<file path="src/rtl/mcm_rx_coord.sv">
// Write-address coordinator for MCM answer frames: synchronises the receiver byte strobe,
// counts bytes and drives the frame-RAM address/strobe with done, timeout and overrun flags.
module mcm_rx_coord #(
    parameter int ADDR_W    = 8,
    parameter int FRAME_LEN = 144,
    parameter int BASE_ADDR = 0,
    parameter int SYNC_STG  = 2,
    parameter int TIMEOUT   = 4096,
    localparam int CNT_W    = $clog2(FRAME_LEN + 1)
) (
    input  logic              clk,
    input  logic              reset,
    input  logic              iRQ,
    input  logic              iVal,
    output logic [ADDR_W-1:0] oAddr,
    output logic              oWe,
    output logic [CNT_W-1:0]  oCount,
    output logic              oBusy,
    output logic              oDone,
    output logic              oTimeout,
    output logic              oOverrun
);

    localparam int TMR_W = (TIMEOUT > 1) ? $clog2(TIMEOUT) : 1;

    localparam logic [ADDR_W-1:0] ADDR_BASE = ADDR_W'(BASE_ADDR);
    localparam logic [ADDR_W-1:0] ADDR_ONE  = ADDR_W'(1);
    localparam logic [CNT_W-1:0]  CNT_ZERO  = CNT_W'(0);
    localparam logic [CNT_W-1:0]  CNT_ONE   = CNT_W'(1);
    localparam logic [CNT_W-1:0]  CNT_LAST  = CNT_W'(FRAME_LEN);
    localparam logic [TMR_W-1:0]  TMR_ZERO  = TMR_W'(0);
    localparam logic [TMR_W-1:0]  TMR_ONE   = TMR_W'(1);
    localparam logic [TMR_W-1:0]  TMR_LAST  = TMR_W'((TIMEOUT > 0) ? (TIMEOUT - 1) : 0);

    typedef enum logic [1:0] {
        S_IDLE = 2'd0,
        S_WAIT = 2'd1,
        S_DONE = 2'd2,
        S_ERR  = 2'd3
    } state_t;

    state_t             r_state;
    logic [SYNC_STG-1:0] r_sync;
    logic               r_vs_d;
    logic [TMR_W-1:0]   r_tmr;
    logic [ADDR_W-1:0]  r_addr;
    logic               r_we;
    logic [CNT_W-1:0]   r_cnt;
    logic               r_busy;
    logic               r_done;
    logic               r_timeout;
    logic               r_overrun;

    logic w_vs;
    logic w_rise;
    logic w_fall;
    logic w_expire;

    assign w_vs     = r_sync[SYNC_STG-1];
    assign w_rise   = w_vs & ~r_vs_d;
    assign w_fall   = ~w_vs & r_vs_d;
    // A zero TIMEOUT parameter disables expiry entirely.
    assign w_expire = (TIMEOUT > 0) && (r_tmr == TMR_LAST);

    // Synchroniser chain for the asynchronous byte strobe plus the delayed copy for edge detect.
    always_ff @(posedge clk or negedge reset) begin
        if (!reset) begin
            r_sync <= {SYNC_STG{1'b0}};
            r_vs_d <= 1'b0;
        end else begin
            r_sync <= {r_sync[SYNC_STG-2:0], iVal};
            r_vs_d <= w_vs;
        end
    end

    // Frame FSM: restart, byte counting, write strobe and address advance, sticky flags.
    always_ff @(posedge clk or negedge reset) begin
        if (!reset) begin
            r_state   <= S_IDLE;
            r_addr    <= ADDR_BASE;
            r_we      <= 1'b0;
            r_cnt     <= CNT_ZERO;
            r_tmr     <= TMR_ZERO;
            r_busy    <= 1'b0;
            r_done    <= 1'b0;
            r_timeout <= 1'b0;
            r_overrun <= 1'b0;
        end else if (iRQ) begin
            r_state   <= S_WAIT;
            r_addr    <= ADDR_BASE;
            r_we      <= 1'b0;
            r_cnt     <= CNT_ZERO;
            r_tmr     <= TMR_ZERO;
            r_busy    <= 1'b1;
            r_done    <= 1'b0;
            r_timeout <= 1'b0;
            r_overrun <= 1'b0;
        end else begin
            r_we <= 1'b0;
            // The address moves on the cycle after the strobe, so the RAM sees a stable pair.
            if (r_we) begin
                r_addr <= r_addr + ADDR_ONE;
            end
            if (w_rise || w_fall) begin
                r_tmr <= TMR_ZERO;
            end
            case (r_state)
                S_WAIT: begin
                    if (w_rise) begin
                        if (r_cnt != CNT_LAST) begin
                            r_cnt <= r_cnt + CNT_ONE;
                        end
                    end else if (w_fall) begin
                        r_we <= 1'b1;
                        if (r_cnt == CNT_LAST) begin
                            r_state <= S_DONE;
                            r_busy  <= 1'b0;
                            r_done  <= 1'b1;
                        end
                    end else if (w_expire) begin
                        r_state   <= S_ERR;
                        r_busy    <= 1'b0;
                        r_timeout <= 1'b1;
                    end else begin
                        r_tmr <= r_tmr + TMR_ONE;
                    end
                end
                S_DONE: begin
                    if (w_rise) begin
                        r_overrun <= 1'b1;
                    end
                end
                S_IDLE, S_ERR: begin
                end
                default: begin
                    r_state <= S_IDLE;
                    r_busy  <= 1'b0;
                end
            endcase
        end
    end

    assign oAddr    = r_addr;
    assign oWe      = r_we;
    assign oCount   = r_cnt;
    assign oBusy    = r_busy;
    assign oDone    = r_done;
    assign oTimeout = r_timeout;
    assign oOverrun = r_overrun;

endmodule

</file>
<file path="config.mk">
export PLATFORM = ihp-sg13g2
export DESIGN_NAME = mcm_rx_coord
export DESIGN_NICKNAME = d
export VERILOG_FILES = /design/src/rtl/mcm_rx_coord.sv
export SDC_FILE = /design/constraint.sdc
export NUM_CORES = 1
export LEC_CHECK = 0
export ABC_CLOCK_PERIOD_IN_PS = 2400
export BUFFER_PORTS_ARGS = -buffer_cell sg13g2_buf_2
export CAP_MARGIN = 20
export CORE_MARGIN = 20
export CORE_UTILIZATION = 32
export DETAILED_ROUTE_END_ITERATION = 10
export GPL_ROUTABILITY_DRIVEN = 0
export SLEW_MARGIN = 20
export SYNTH_ARGS = -nofsm -noshare
export SYNTH_HDL_FRONTEND = slang
export SYNTH_SLANG_ARGS = --single-unit
</file>
<file path="constraint.sdc">
create_clock -name clk -period 2.4 [get_ports clk]
set_clock_uncertainty 0.05 [all_clocks]
set_input_delay 0.6 -clock clk [delete_from_list [all_inputs] [get_ports clk]]
set_output_delay 0.6 -clock clk [all_outputs]
set_load 0.005 [all_outputs]
</file>
# == After elaboration in Yosys (flattened, before gate mapping) ==
# Index checks and enable logic that the tools add are counted.
# totals
regBits,38
inputBits,4
out_inout_bits,21
# classes
n_addsub,3
eq_ne,8
mux,41
bitwise,4
n_reduce_logical,15
# op_table
op,n
2-to-1 mux 12 bit,6
2-to-1 mux 8 bit,6
2-to-1 mux 1 bit,23
adder 8 x 1 -> 8 bit (second input constant),2
nonzero test 2 bit,8
adder 12 x 1 -> 12 bit (second input constant),1
equality test 12 bit (second input constant),1
2-to-1 mux 2 bit,6
AND reduction 4 bit,3
equality test 8 bit (second input constant),1
!= test 8 bit (second input constant),1
!= test 2 bit (second input constant),2
!= test 3 x 2 -> 1 bit (second input constant),1
AND reduction 3 bit,1
nonzero test 3 bit,1
bitwise AND 1 bit,2
equality test 2 x 1 -> 1 bit (second input constant),1
equality test 2 bit (second input constant),1
NOT 1 bit,2
AND reduction 2 bit,1
logical OR 1 bit,1

# == Logic depth before layout (Yosys ltp) ==
# Gate-level depths: netlist of the first run.
# logic_depth
word_depth,9
depth_mapped,5
ltp_nobuf,4

# == Worst setup path after synthesis of the first run ==
# No wires, ideal clock.
# synth_path
path_kind,input-to-reg
start,in iRQ
end,reg r_tmr[10]
setup_ps,138
arrival_ps,1027
t_required_ps,2212
path_slack_ps,1185
path_stages,4
n_path_buf,1
cell_sequence,buf_1 nor2b_1 o21ai_1 a221oi_1
# synth_between
elab_chain_len,1
# synth_rtl
element,line,rtl
start: declaration,13,"input logic iRQ,"
2-to-1 mux 12 bit,88,end else if (iRQ) begin
end signal: assignment,125,r_tmr <= r_tmr + TMR_ONE;
end: declaration,45,logic [TMR_W-1:0] r_tmr;
# No other way between the ends.
# A chain may end at the register's enable or synchronous reset.

# == Worst setup path after layout of the first run ==
# layout_path
start,reg r_cnt[0] (netlist: oCount[0])
end,out oCount[0]
# layout_lines
element,line,rtl
start: declaration,48,logic [CNT_W-1:0] r_cnt;
start signal: assignment,111,r_cnt <= r_cnt + CNT_ONE;
end: declaration,17,"output logic [CNT_W-1:0] oCount,"
# No word-level cell between the ends.

==> metrics.md, run 1 <==
| Metric | Value |
|---|---|
| R2R depth | 4 |
| DRT antenna net count | 0 |
| Flops & latches, synth | 38 |
| Max VDD drop | 1.51 mV |
| Initial Util | roughly a third |
| Slew HR | slightly below 90% |
| Ports | 25 |
| Setup Crit Path Kind | flop to primary output |
| Via count | around 1300 |
| Register area share after synthesis | 57.5% |
| Largest net degree at the start of global routing | 9 |
| Worst r2r dst | oBusy$_DFFE_PN0P_ |
| Postcts setup bufs | 0 |
| Max_cap viols | 0 |
| Synthesized area | between 3000 and 4000 sq um |
| Setup violators final | 0 |
| First-pass GRT wire length | approximately 8000 um |
| H-Tree Depth | 3 |
| Die height | roughly 140 um |
| Rows | 25 |
| CP max stage cell | dfrbpq_1 |
| Fin Hold WS | 145 ps |
| Iter 0 DRT Violations | 32 |
| Routed WL | 5080 um |
| Top-area cell type share of the netlist area | 57.5% |
| Critical path startpoint category | flop |
| Pwr dens | around 320 nW/um^2 |
| RSZ-0062 raised after global routing | no |
| GRT Resource Usage Total | around 3.8% |
| Hold Crit Class | flop to flop |
| Initial antenna violation count | 0 |
| Nets | 220 |
| Die width | roughly 140 um |
| Port bufs | 24 |
| Fmax | a little over 800 MHz |
| Worst-Skew Late Latency | between 200 and 250 ps |
| Hold Path Sink | r_sync[1]$_DFF_PN0_ |
| Syn Nets | between 150 and 200 |
| CP delay by family, top | flip-flops |
| Average size of a mapped cell | about 18 sq um |
| DRC viols | 0 |
| Count leader, synth | dfrbpq_1 |
| Final slew viol count | 0 |
| Synth warn | 1 |
| Number of diodes | 0 |
| Final HPWL DP | ~3800 um |
| Worst-path maximum fanout | 7 |
| Outcome | complete, no violations |
| Hold Vio Cnt, Final | 0 |
| Yosys top cell by area | dfrbpq_1 |
| Post-layout util | 38.3% |
| Hold Path Origin | r_sync[0]$_DFF_PN0_ |
| Largest cells by area after synthesis | dfrbpq_1 (58%), a21oi_1 (5.0%), xnor2_1 (4.0%), xor2_1 (4.0%), nor2_1 (3.8%) |
| Worst EP required | approximately 1800 ps |
| Root Buffer Master | buf_4 |
| Die area | around 20000 sq um |
| Total grt overflow | 0 |
| Share of cells above drive strength 1 | between 10% and 20% |
| Worst-Margin Slew | approximately 300 ps |
| Crit path cell chain | buf_2 |
| Hold_buf cts | 0 |
| Crit path DAT | approximately 590 ps |
| CTS tree | built |
| Wire per inst | 23.5 um |
| FF-to-FF setup slack | 1170 ps |
| P&R area growth vs syn | 12.1% |
| CTS clk-pin slew, worst paths | about 40 ps |
| Leakage | 378 nW |
| Minimum clock period | approximately 1200 ps |
| Worst path max stage delay | 250 ps |
| Crit Reg-Reg Startpoint | r_tmr[0]$_DFF_PN0_ |
| Vias in the first global route | 1358 |
| Final worst-path cycle share | just over 50% |
| Clock tree sinks | 38 |
| Setup TNS | 0 ps |
| Core area | 9480 sq um |
| Leading cell types by count after synthesis | dfrbpq_1 (38), a21oi_1 (18), nor2_1 (17) |
| CTS Buf Count | 9 |
| Tap cells | 0 |
| Endpoint class of the critical path | primary output |
| Post-Syn Instances | roughly 180 |
| Synth cell types | 27 |
| Max-fanout violation count | 0 |
| Main synth FF type | dfrbpq_1 |
| Post_cts resized | 0 |
| Vias per std cell | around 6 |
| Hold depth | 0 |
| CTS max path bufs | 2 |
| CP bufs+invs | 1 |
| First-pass detailed-route iteration total | 4 |
[metal layers]
layer | up-vias | share of wire [%] | wire [um] | track usage [%]
Metal5 | - | 0 | 0 | 0
Metal4 | 0 | 0.14 | 7 | 0
Metal3 | 6 | 48 | 2450 | 6.57
Metal2 | 576 | 52 | 2620 | 8.68
Metal1 | 717 | - | - | -
[cells by family (layout without fill, tap and decap cells)]
| group | count (synthesis) | in the layout | synth area share (%) |
|---|---|---|---|
| and+or+nand+nor | 76 | 76 | 22.8 |
| DFF | 38 | 38 | 57.5 |
| AOI/OAI and AO/OA | 29 | 29 | 8.64 |
| xor gates and xnor gates | 18 | 18 | 8.08 |
| buffers and inverters | 15 | 55 | 2.92 |
[worst max-delay path by stage]
stage                                from                    end  slack [ps]  depth (start not counted)
finish              oCount[0]$_DFFE_PN0P_              oCount[0]        1160                          1
floorplan                             iRQ    r_tmr[10]$_DFF_PN0_        1190                          4
global placement                    reset  oCount[4]$_DFFE_PN0P_        1030                          3
CTS                    r_tmr[0]$_DFF_PN0_      oBusy$_DFFE_PN0P_        1150                          4
detailed placement                  reset  oCount[1]$_DFFE_PN0P_        1000                          3
global route           r_tmr[0]$_DFF_PN0_      oBusy$_DFFE_PN0P_        1080                          4
[through the flow]
stage,total power [mW],instances,setup slack [ps],cell area (sq um)
finish,1.18,216,1160,3630
global route,1.21,216,1080,3630
CTS,1.18,216,1150,3630
detailed placement,0.906,205,1000,3490
global placement,0.905,205,1030,3490
floorplan,0.888,176,1190,3240
[state kept, by name, indices dropped and copies added, names as in the netlist]
signal	cells
r_state	2
oWe	1
r_tmr	12
oAddr	8
r_sync	2
oDone	1
oCount	8
oBusy	1
oTimeout	1
oOverrun	1
r_vs_d	1
[power breakdown]
part | switching [mW] | internal (mW)
logic | 0.0210 | 0.0111
registers | 0.00569 | 0.857
clock network | 0.140 | 0.140
[final cells by class]
type / instances / area, sq um
multi-input combinational: 123 / 1280
sequential: 38 / 1860
fill: 598 / 5850
clock buffer: 9 / 131
inverter: 10 / 54.4
timing repair buffer: 34 / 290
clock inverter: 2 / 10.9
[layout by cell type (no fill, tap or decap)]
cell	instances
dfrbpq_1	38
buf_2	24
a21oi_1	18
nor2_1	17
inv_1	12
nand3_1	12
buf_1	10
xnor2_1	9
xor2_1	9
buf_4	9
nand2_1	7
o21ai_1	7
and3_1	5
nor2b_1	5
nor4_1	5
nand4_1	4
nand2b_1	4
nor3_1	4
and4_1	3
and2_1	3
a21o_1	3
nor4_2	2
nand2_2	1
a221oi_1	1
or2_1	1
or4_2	1
nor2b_2	1
or3_1	1
No activity file was read; power rests on OpenSTA's default activity.
==> inputs of run 2 (changes only) <==
Settings changed: ABC_AREA set to 1, ABC_CLOCK_PERIOD_IN_PS 2400 to 1300.
Clock period 2.4 ns to 1.3 ns, I/O delays scaled along.
==> run 2 against run 1 <==
Setup slack got worse by 1100 ps. Total power grew 96%. Area after synthesis is 3.5% higher. Count of clock-buffer cells in the layout unchanged. Highest routed layer unchanged. Critical endpoint is now r_tmr[4]$_DFF_PN0_. Non-clock buffer count increased by 2.
==> metrics.md, run 2 <==
| Metric | Value |
|---|---|
| Outcome | complete, no violations |
| Synth warn | 1 |
| Post-layout util | 38.1% |
| Int Pwr | 1.92 mW |
| Largest net degree at the start of global routing | 9 |
| Yosys top cell by area | dfrbpq_1 |
| Vias per std cell | roughly 5.7 |
| Max reg flops | 12 |
| RSZ-0062 raised after global routing | yes |
| Max-fanout violation count | 0 |
| Die area | about 20000 sq um |
| Wire per inst | between 20 and 25 um |
| Synthesized area | 3350 sq um |
| Hold Path Origin | iVal |
| Die width | 142 um |
| Vias in the first global route | 1513 |
| Final non-filler cell area | ~3800 sq um |
| Top-area cell type share of the netlist area | 55.6% |
| Minimum clock period | 1210 ps |
| Combinational share of power | 5.9% |
| Register area share after synthesis | between 50% and 60% |
| Fmax | approximately 830 MHz |
| Flops & latches, synth | 38 |
| Hold Crit Class | input pin to flop |
| Worst EP required | 1340 ps |
| Leading cell types by count after synthesis | dfrbpq_1 (38), inv_1 (30), nand2_1 (29) |
| Crit path DAT | 1250 ps |
| Psw | 0.375 mW |
| Iter 0 DRT Violations | 57 |
| CTS tree | built |
| CTS Buf Count | 9 |
| Critical path startpoint category | flop |
| Setup violators final | 0 |
| Rows | 26 |
| DP Area | between 3000 and 4000 sq um |
| Hold Vio Cnt, Final | 0 |
| Initial Util | between 30% and 40% |
| Main synth FF type | dfrbpq_1 |
| Commonest non-fill, non-tap cell in the layout | dfrbpq_1 |
| Overall Power | 2.30 mW |
| Leakage | approximately 400 nW |
| Count leader, synth | dfrbpq_1 |
| Routed WL | 5440 um |
| Clock power frac | between 20 and 25% |
| Endpoint class of the critical path | flop |
| Nets | 264 |
| Worst-path maximum fanout | 8 |
| Initial antenna violation count | 0 |
| DRT antenna net count | 0 |
| DRC viols | 0 |
| Largest cells by area after synthesis | dfrbpq_1 (56%), nand2_1 (6.3%), a21oi_1 (5.1%), inv_1 (4.9%), nor2_1 (4.8%) |
| Synth cell types | 21 |
| Pwr dens | about 600 nW/um^2 |
| Worst-Margin Slew | between 150 and 200 ps |
| Placed Cells | around 250 |
| Syn Nets | 220 |
| Port bufs | 24 |
| Switching Share | 16.3% |
| GRT Resource Usage Total | 3.92% |
| Via count | roughly 1500 |
| Ports | 25 |
| Slew HR | between 90% and 100% |
| Final slew viol count | 0 |
| Root Buffer Master | buf_4 |
| Final worst-path cycle share | around 93% |
| Share of power burned in registers | 71.2% |
| Average size of a mapped cell | between 15 and 20 sq um |
| Share of cells above drive strength 1 | roughly 20% |
| CTS max path bufs | 2 |
| H-Tree Depth | 3 |
| Hold_buf cts | 0 |
| Max_cap viols | 0 |
| Final Non-Filler Cells | 260 |
| Total grt overflow | 0 |
| Tap cells | 0 |
| Crit Reg-Reg Startpoint | r_tmr[7]$_DFF_PN0_ |
| Max VDD drop | between 4 and 5 mV |
| P&R area growth vs syn | 13.9% |
| Core area | roughly 10000 sq um |
| Setup Crit Path Kind | flop to flop |
| CTS clk-pin slew, worst paths | 40 ps |
| Setup TNS | 0 ps |
| First-pass detailed-route iteration total | 4 |
| Die height | approximately 140 um |
| Final HPWL DP | 4140 um |
| Worst-Skew Late Latency | between 200 and 250 ps |
| Top reg by flops | r_tmr |
| Number of diodes | 0 |
| Post-Syn Instances | 216 |
| First-pass GRT wire length | ~8600 um |
| Clock tree sinks | 38 |
| Most frequent cells in the layout | dfrbpq_1 (38), inv_1 (32), nand2_1 (29), buf_2 (25), nor2_1 (22) |
| Worst Setup SP | r_tmr[7]$_DFF_PN0_ |
==> run 2: cell types whose count changed in the layout (fill, tap and decap cells not counted), sizes merged, moves of 2 or more <==
cell	previous run	this run
nand2	8	32
inv	12	34
nor2	17	27
xor2	9	0
nor3	4	12
nor4	7	0
o21ai	7	13
xnor2	9	5
a21o	3	0
and3	5	2
and4	3	0
nor2b	6	9
a21oi	18	20
buf	43	45
==> run 2: cell families (layout without fill, tap and decap cells) <==
| kind of cell | Yosys count | in the layout | share of synthesized area, % |
|---|---|---|---|
| AND/OR/NAND/NOR | 105 | 105 | 26.7 |
| flip-flops | 38 | 38 | 55.6 |
| buffers and inverters | 35 | 79 | 6.40 |
| AO/OA/AOI/OAI | 33 | 33 | 9.11 |
| XOR/XNOR | 5 | 5 | 2.17 |
==> run 2: layout make-up <==
type	count	area, sq um
Inverter	32	185
Clock buffer	9	131
Clock inverter	2	10.9
Timing Repair Buffer	36	347
Sequential cell	38	1860
Fill cell	636	6190
Multi-Input combinational cell	143	1280
==> run 2: path summary, 6_finish.rpt <==
check                      slack (ps)              endpoint  depth (start not counted)
max in group asynchronous         630  oAddr[1]$_DFFE_PN0P_                          2
setup / recovery                   90    r_tmr[4]$_DFF_PN0_                          7
hold / removal                    140   r_sync[0]$_DFF_PN0_                          1
hold reg to reg                   150   r_sync[1]$_DFF_PN0_                          0
setup reg to reg                   90    r_tmr[4]$_DFF_PN0_                          7
min in group asynchronous         310    r_tmr[8]$_DFF_PN0_                          1
==> run 2: power groups by stage <==
stage / registers (mW) / logic (mW) / clock network, mW
after detailed placement: 1.66 / 0.137 / 0
final: 1.64 / 0.135 / 0.526
after global placement: 1.65 / 0.135 / 0
after floorplan: 1.65 / 0.0804 / 0
after CTS: 1.64 / 0.137 / 0.543
after global routing: 1.64 / 0.152 / 0.583
==> run 2: what timing repair did <==
action | in CTS | in global routing
setup buffers | 0 | 1
resized for setup | 0 | 2
endpoints found under the setup margin | 0 | 8
==> run 2: per-layer routing <==
metal	track usage, %	routed length (um)	vias up
Metal3	6.97	2590	20
Metal2	8.94	2760	641
Metal5	0	0	-
Metal1	-	-	809
Metal4	0	89	0
==> run 2: critical path, cell delays in order, from the launching register on <==
cell      delay (ps)
dfrbpq_1         230
nand3_1          100
nor2_1           100
nand3_1          150
nor2_1           100
nand4_1          100
buf_2            150
a21oi_1          100
==> run 2: metrics by stage <==
step | setup slack [ps] | hold slack [ps]
after floorplan | 224 | 134
after global placement | 56.3 | 136
after detailed placement | 37.1 | 138
after CTS | 23.4 | 129
after global routing | -0.719 | 110
final | 91.6 | 140
==> inputs of run 3 (changes only) <==
Settings changed: CORE_MARGIN 20 to unset.
==> run 3 against run 2 <==
Clock power is essentially flat. Via count grew 3.0%. Non-clock buffer count grew 7. Total power grew 0.26%. Critical endpoint is now r_tmr[1]$_DFF_PN0_. Wire length grew 1.2%. Core utilization grew 0.51 points.
==> metrics.md, run 3 (synthesized netlist as in run 2, its figures left out) <==
| Metric | Value |
|---|---|
| Outcome | complete, no violations |
| Pwr dens | around 600 nW/um^2 |
| Worst-Skew Late Latency | roughly 220 ps |
| Multi-input logic area | between 1000 and 1500 sq um |
| CTS Buf Count | 9 |
| Fin Hold WS | 140 ps |
| Clock tree sinks | 38 |
| Routed WL | between 5000 and 6000 um |
| Max_cap viols | 0 |
| Number of diodes | 0 |
| Hold Crit Class | input pin to flop |
| Final Non-Filler Cells | ~270 |
| Max reg flops | 12 |
| Setup Crit Path Kind | flop to flop |
| Overall Power | around 2.3 mW |
| Fillers | between 600 and 700 |
| Vias per std cell | 5.67 |
| Initial Util | 33.5% |
| Largest net degree at the start of global routing | 9 |
| WL Metal2 | 3020 um |
| Metal3 wire length | roughly 2400 um |
| Final slew viol count | 0 |
| Most frequent cells in the layout | dfrbpq_1 (38), inv_1 (32), nand2_1 (27), buf_2 (26), nor2_1 (21) |
| Hold_buf cts | 0 |
| Fmax | about 830 MHz |
| Die height | between 100 and 150 um |
| Ports | 25 |
| Max-fanout violation count | 0 |
| CTS max path bufs | 2 |
| Metal4 WL post-DR | roughly 57 um |
| Initial antenna violation count | 0 |
| GRT Resource Usage Total | slightly above 4% |
| Reg area | 1860 sq um |
| Leakage | between 300 and 400 nW |
| Pre-CTS WS | 67.4 ps |
| P&R area growth vs syn | 15.4% |
| Tap cells | 0 |
| Iter 0 DRT Violations | 100 |
| Die width | 137 um |
| Worst EP required | around 1400 ps |
| First-pass detailed-route iteration total | 4 |
| Vias in the first global route | between 1500 and 2000 |
| DRT antenna net count | 0 |
| CTS tree | built |
| Placed Cells | approximately 250 |
| Final worst-path cycle share | between 90% and 100% |
| Top reg by flops | r_tmr |
| CTS clk-pin slew, worst paths | 40 ps |
| Wire per inst | approximately 21 um |
| Share of cells above drive strength 1 | between 20% and 30% |
| Root Buffer Master | buf_4 |
| Slew HR | 91.6% |
| Worst-Margin Slew | approximately 210 ps |
| Die area | ~19000 sq um |
| Critical path startpoint category | flop |
| Hold Vio Cnt, Final | 0 |
| Setup violators final | 0 |
| H-Tree Depth | 3 |
| Via count | roughly 1500 |
| Max VDD drop | around 5.1 mV |
| Total grt overflow | 0 |
| Final worst setup slack | roughly 95 ps |
| Rows | 26 |
| Minimum clock period | between 1000 and 1500 ps |
| Final HPWL DP | a little over 4000 um |
| Port bufs | 24 |
| Endpoint class of the critical path | flop |
| DRC viols | 0 |
| First-pass GRT wire length | 8800 um |
| Worst-path maximum fanout | 4 |
| Nets | between 200 and 300 |
| Core area | roughly 10000 sq um |
| Crit path DAT | 1250 ps |
| Setup TNS | 0 ps |
| Commonest non-fill, non-tap cell in the layout | dfrbpq_1 |
## run 3: layer usage
| layer | track usage, % | share of wire (%) |
|---|---|---|
| Metal3 | 6.52 | 44 |
| Metal4 | 0 | 1.0 |
| Metal2 | 10.4 | 55 |
| Metal5 | 0 | 0 |
## run 3: final timing paths
kind / from / end / slack (ps) / depth (start not counted)
min in group asynchronous: reset / r_tmr[6]$_DFF_PN0_ / 290 / 1
max: r_tmr[1]$_DFF_PN0_ / r_tmr[1]$_DFF_PN0_ / 90 / 7
min reg2reg: r_sync[0]$_DFF_PN0_ / r_sync[1]$_DFF_PN0_ / 150 / 0
min: iVal / r_sync[0]$_DFF_PN0_ / 140 / 1
max in group asynchronous: reset / oAddr[7]$_DFFE_PN0P_ / 620 / 3
max reg2reg: r_tmr[1]$_DFF_PN0_ / r_tmr[1]$_DFF_PN0_ / 90 / 7
## run 3: cell type report
class                      instances  area share, %
clock inverter                     2          0.282
clock buffer                       9           3.38
sequential                        38           48.2
inverter                          32           4.79
timing repair buffer              43           9.91
multi-input combinational        143           33.5
## run 3: through the flow
stage	instance area (sq um)	utilization [%]
2_1_floorplan	3350	-
3_3_place_gp	3660	36.6
3_5_place_dp	3660	36.6
4_1_cts	3800	38.0
5_1_grt	3860	38.6
6_report	3860	38.6
## run 3: critical path, cell delays in order, from the launching register on
cell and delay (ps):
dfrbpq_1 220, nand2_2 90, nor2_2 90, nand3_1 160, nor3_1 120, nand3_1 160, buf_1 110, a21oi_1 70
## run 3: what timing repair did
action	CTS	global route
setup buffers	0	5
gates resized for setup	0	7
setup endpoints to repair	0	13
## run 3: where the power goes
group / internal, mW / switching (mW) / total, mW
registers: 1.62 / 0.0201 / 1.64
logic: 0.0488 / 0.0916 / 0.140
clock network: 0.258 / 0.269 / 0.527
